==> src/rtl/lru_state_array_pkg.sv <==
// Shared cache type definitions for the PLRU state array.
// Holds lru_t, PLRU_RESET, set-count constants and the array FSM states.
package cache_types;

    localparam int NUM_SETS  = 16;
    localparam int SET_IDX_W = $clog2(NUM_SETS);

    typedef logic [2:0] lru_t;

    localparam lru_t PLRU_RESET = 3'b000;

    typedef enum logic {
        LA_INIT,
        LA_READY
    } lru_arr_state_t;

endpackage

==> src/rtl/lru_parity_gen.sv <==
// Even-parity generator for one PLRU entry.
// Ports: i_data (W bits in), o_par (XOR of i_data, 1 bit out).
module lru_parity_gen #(
    parameter int W = 3
) (
    input  logic [W-1:0] i_data,
    output logic         o_par
);

    assign o_par = ^i_data;

endmodule

==> src/rtl/lru_state_array.sv <==
// Per-set 4-way tree-PLRU storage with reset sweep and write-first bypass.
// Ports: clk, rst (sync, active-high), ready, rd_en/rd_set -> rd_valid/rd_lru,
// wr_en/wr_set/wr_lru, parity_err. Optional: `LRU_PARITY_EN adds a parity bit
// per entry, flags/zeroes corrupt reads and scrubs the entry on the next edge.
module lru_state_array
    import cache_types::*;
#(
    parameter int NUM_SETS  = cache_types::NUM_SETS,
    parameter int SET_IDX_W = cache_types::SET_IDX_W,
    parameter int LRU_W     = 3
) (
    input  logic                 clk,
    input  logic                 rst,
    output logic                 ready,
    input  logic                 rd_en,
    input  logic [SET_IDX_W-1:0] rd_set,
    output logic                 rd_valid,
    output logic [LRU_W-1:0]     rd_lru,
    input  logic                 wr_en,
    input  logic [SET_IDX_W-1:0] wr_set,
    input  logic [LRU_W-1:0]     wr_lru,
    output logic                 parity_err
);

`ifdef LRU_PARITY_EN
    localparam int ENTRY_W = LRU_W + 1;
`else
    localparam int ENTRY_W = LRU_W;
`endif

    lru_arr_state_t       r_state;
    lru_arr_state_t       w_state_nxt;
    logic [SET_IDX_W-1:0] r_init_ptr;
    logic [ENTRY_W-1:0]   r_store [NUM_SETS];
    logic                 r_rd_valid;
    logic [LRU_W-1:0]     r_rd_lru;
    logic                 r_parity_err;

    logic                 w_rd_acc;
    logic                 w_wr_acc;
    logic                 w_bypass;
    logic [ENTRY_W-1:0]   w_rd_entry;
    logic [ENTRY_W-1:0]   w_wr_entry;
    logic                 w_rd_bad;
    logic                 w_scrub_hit;
    logic [LRU_W-1:0]     w_rd_data;

    assign ready      = (r_state == LA_READY);
    assign w_rd_acc   = ready && rd_en;
    assign w_wr_acc   = ready && wr_en;
    assign w_bypass   = w_rd_acc && w_wr_acc && (rd_set == wr_set);
    assign w_rd_entry = r_store[rd_set];

    always_comb begin
        w_state_nxt = r_state;
        case (r_state)
            LA_INIT: begin
                if (r_init_ptr == SET_IDX_W'(NUM_SETS - 1))
                    w_state_nxt = LA_READY;
            end
            LA_READY: w_state_nxt = LA_READY;
        endcase
    end

    always_ff @(posedge clk) begin
        if (rst) begin
            r_state    <= LA_INIT;
            r_init_ptr <= '0;
        end else begin
            r_state <= w_state_nxt;
            if (r_state == LA_INIT)
                r_init_ptr <= r_init_ptr + SET_IDX_W'(1);
        end
    end

`ifdef LRU_PARITY_EN
    logic                 w_wr_par;
    logic                 w_rd_par;
    logic                 r_scrub_pend;
    logic [SET_IDX_W-1:0] r_scrub_set;

    lru_parity_gen #(.W(LRU_W)) u_wr_par (
        .i_data (wr_lru),
        .o_par  (w_wr_par)
    );

    lru_parity_gen #(.W(LRU_W)) u_rd_par (
        .i_data (w_rd_entry[LRU_W-1:0]),
        .o_par  (w_rd_par)
    );

    assign w_wr_entry  = {w_wr_par, wr_lru};
    // A read of the entry being scrubbed this edge already sees the clean value.
    assign w_scrub_hit = r_scrub_pend && (r_scrub_set == rd_set);
    assign w_rd_bad    = (w_rd_par != w_rd_entry[LRU_W]) && !w_scrub_hit;

    always_ff @(posedge clk) begin
        if (rst) begin
            r_scrub_pend <= 1'b0;
            r_scrub_set  <= '0;
        end else begin
            r_scrub_pend <= w_rd_acc && !w_bypass && w_rd_bad;
            r_scrub_set  <= rd_set;
        end
    end
`else
    assign w_wr_entry  = wr_lru;
    assign w_scrub_hit = 1'b0;
    assign w_rd_bad    = 1'b0;
`endif

    always_comb begin
        w_rd_data = w_rd_entry[LRU_W-1:0];
        if (w_bypass)
            w_rd_data = wr_lru;
        else if (w_rd_bad || w_scrub_hit)
            w_rd_data = '0;
    end

    // Store is cleared by the sweep, not by rst directly.
    always_ff @(posedge clk) begin
        if (!rst) begin
            if (r_state == LA_INIT) begin
                r_store[r_init_ptr] <= ENTRY_W'(PLRU_RESET);
            end else begin
`ifdef LRU_PARITY_EN
                if (r_scrub_pend)
                    r_store[r_scrub_set] <= '0;
`endif
                // Later assignment: a write beats the scrub.
                if (w_wr_acc)
                    r_store[wr_set] <= w_wr_entry;
            end
        end
    end

    always_ff @(posedge clk) begin
        if (rst) begin
            r_rd_valid   <= 1'b0;
            r_rd_lru     <= LRU_W'(PLRU_RESET);
            r_parity_err <= 1'b0;
        end else begin
            r_rd_valid   <= w_rd_acc;
            r_parity_err <= w_rd_acc && !w_bypass && w_rd_bad;
            if (w_rd_acc)
                r_rd_lru <= w_rd_data;
        end
    end

    assign rd_valid   = r_rd_valid;
    assign rd_lru     = r_rd_lru;
    assign parity_err = r_parity_err;

endmodule

==> config.mk <==
export PLATFORM = ihp-sg13g2
export DESIGN_NAME = lru_state_array
export DESIGN_NICKNAME = d
export VERILOG_FILES = /design/src/rtl/lru_state_array_pkg.sv /design/src/rtl/lru_parity_gen.sv /design/src/rtl/lru_state_array.sv
export SDC_FILE = /design/constraint.sdc
export NUM_CORES = 1
export LEC_CHECK = 0
export ABC_AREA = 1
export BUFFER_PORTS_ARGS = -buffer_cell sg13g2_buf_2
export CORE_MARGIN = 24
export CORE_UTILIZATION = 60
export DETAILED_ROUTE_END_ITERATION = 8
export HOLD_SLACK_MARGIN = 0.12
export PLACE_DENSITY = 0.82
export SLEW_MARGIN = 15
export SYNTH_ARGS = -nofsm -noshare
export SYNTH_HDL_FRONTEND = slang
export SYNTH_SLANG_ARGS = --single-unit
==> constraint.sdc <==
create_clock -name clk -period 2.4 [get_ports clk]
set_clock_uncertainty 0.1 [all_clocks]
set_input_delay 0 -clock clk [delete_from_list [all_inputs] [get_ports clk]]
set_output_delay 0 -clock clk [all_outputs]
set_load 0.01 [all_outputs]
==> summary.md <==
| Metric | Value |
|---|---|
| Max-slew violation count | 0 |
| Skew-Pair Late Insertion Delay | between 300 and 400 ps |
| Dpl hpwl | 7.51 mm |
| Post CTS Setup Buffer Count | 0 |
| Clock transition at path regs | around 30 ps |
| Netlist cell types | 17 |
| Hold_sp | wr_set[1] |
| Core Area | 8450 sq um |
| WL final | 10.5 mm |
| Synthesized area | 5250 sq um |
| Tap cells | 0 |
| Worst-Margin Slew | 291 ps |
| Total track usage | 0.0777 |
| Yosys top cell area share | 0.532 |
| Port bufs | 19 |
| Largest net degree at the start of global routing | 17 |
| Drt via density | 5.79 |
| CTS Buf Count | 17 |
| Setup WS pre-CTS | about 840 ps |
| TritonCTS clock tree | built |
| First-pass GRT wire length | 16.9 mm |
| CP required | 2500 ps |
| Max Cap Viol | 0 |
| Slew headroom | 0.884 |
| Startpoint types | input pin |
| Failing checks | fanout limit |
| CP Class | input pin to flip-flop |
| Synth Register Bits | 57 |
| Remaining Overflow, GRT | 0 |
| Detail Route Antenna Nets | 0 |
| Ratio of cells with drive above 1 in the final layout | 0.0776 |
| # fillers | 365 |
| DR iter-0 viols | 316 |
| Rows | 24 |
| Die Footprint | 20000 sq um |
| VDD IR max | about 3.8 mV |
| Setup repair after global routing missed its margin | false |
| Syn Inst Count | 367 |
| Reg2Reg Launch Point | r_store[12][1] |
| Max-fanout violation count | 1 |
| Max clock buf depth | 2 |
| Initial Util | 0.621 |
| HP Class | input pin to flip-flop |
| Vias in the first global route | 2680 |
| Post-cts repair resize count | 0 |
| Num ports | 21 |
| Area grow syn2layout | 26.3% |
| Routed WL per cell | 21.4 um |
| Setup_tns | 0 ps |
| Crit path max fanout | 8 |
| Drt pass-1 iters | 5 |
| DRC | 0 |
| Min Tclk post-route | 2160 ps |
| # nets final | 500 |
| Syn Area/Cell | 14.3 sq um |
| H-tree depth | 4 |
| Die Y | between 100 and 150 um |
| Leakage Power | 152 nW |
| Initial antenna violation count | 0 |
| Vias | 2839 |
| Maximum clock rate | approximately 460 MHz |
| CTS Hold Buffers Added | 22 |
| Die Wd | 142 um |
| Routability cong. | 0.485 |
| Final worst slack | 241 ps |
| Smallest hold slack | 146 ps |
| Status | finished, violations left |
| Antenna Cells | 0 |
| Final hold vios | 0 |
| Yosys Warn Count | 1 |
| Clock sinks | 57 |
| Period utilization | 0.900 |
| Post-synth top area cell | dfrbpq_1 |
| P per Cell Area | around 330 nW/um^2 |
| Worst Setup End Kind | flip-flop |
| Ranking of synthesized cells by area | dfrbpq_1 53%, nand2_1 16%, o21ai_1 11% |
| Post-synthesis sequential area ratio | 0.532 |
| Worst EP arrival | 2260 ps |
| Setup violators final | 0 |
| Worst setup path start | rd_set[2] |
| Clock root buffer | buf_4 |
[cells in the mapped netlist]
| library cell | instances |
|---|---|
| xnor2_1 | 1 |
| tiehi | 1 |
| o21ai_1 | 61 |
| dfrbpq_1 | 57 |
| nor3_1 | 9 |
| inv_2 | 1 |
| nor2_2 | 1 |
| buf_2 | 1 |
| tielo | 1 |
| nand4_1 | 4 |
| nand2_1 | 114 |
| buf_1 | 11 |
| nand2b_1 | 2 |
| nor2_1 | 22 |
| nand3_1 | 27 |
| a21oi_1 | 26 |
| inv_1 | 28 |
[flip-flops by register name, indices dropped and copies added, names as in the netlist]
name / cells
r_init_ptr: 4
ready: 1
rd_lru: 3
r_store: 48
rd_valid: 1
[per-stage QoR]
step	util	cell area, sq um	instances	power (mW)
floorplan	-	5650	423	1.36
global placement	0.691	5840	444	1.39
detailed placement	0.691	5840	444	1.39
CTS	0.784	6630	490	2.20
global route	0.784	6630	490	2.26
finish	0.784	6630	490	2.19
[worst paths after layout]
path               endpoint  slack [ps]  cells after the start
max               rd_lru[1]         240                     14
min          r_store[15][1]         150                      6
max reg2reg       rd_lru[1]         240                     11
min reg2reg  r_store[14][2]         190                      2
[per-layer routing]
| metal | GRT usage | routed length, um | part of all wire | vias up |
|---|---|---|---|---|
| Metal1 | - | - | - | 1437 |
| Metal2 | 0.214 | 5380 | 0.51 | 1254 |
| Metal3 | 0.109 | 4140 | 0.40 | 145 |
| Metal4 | 0 | 919 | 0.088 | 3 |
| Metal5 | 0 | 36 | 0.0034 | - |
[cell usage in the layout (no fill, tap or decap), drive strengths merged]
cell / instances
nand2: 114
nor3: 9
o21ai: 61
buf: 50
a21oi: 26
nand2b: 2
nor2: 23
tiehi: 57
dlygate4sd3: 22
xnor2: 1
tielo: 1
nand3: 27
inv: 36
dfrbpq: 57
nand4: 4
[layout make-up]
type,instances,area [sq um],area share
Clock buffer,17,392,0.0591
Clock inverter,7,38.1,0.00575
Inverter,29,160,0.0241
Multi-Input combinational cell,267,2190,0.331
Sequential cell,57,2790,0.421
Tie cell,58,421,0.0635
Timing Repair Buffer,55,633,0.0956
[power by group]
part,total [mW],switching [mW],internal [mW]
sequential,1.29,0.00286,1.29
clock,0.796,0.286,0.510
combinational,0.104,0.0661,0.0381
[critical path, cell delays in order]
cell           delay, ps
buf_2                100
buf_1                190
buf_1                200
nand2_1               90
nand3_1               60
nand3_1              120
a21oi_1               90
dlygate4sd3_1        370
a21oi_1               40
dlygate4sd3_1        390
nand2_1               40
dlygate4sd3_1        380
nand3_1               90
a21oi_1               90
[kinds of logic after synthesis]
family / Yosys count / synth area share
xor gates and xnor gates: 1 / 0.00277
DFF: 57 / 0.532
AOI/OAI and AO/OA: 87 / 0.150
buffers and inverters: 41 / 0.0474
and+or+nand+nor: 179 / 0.264
other: 2 / 0.00277
Note: power is estimated with default switching activity, not from simulation.
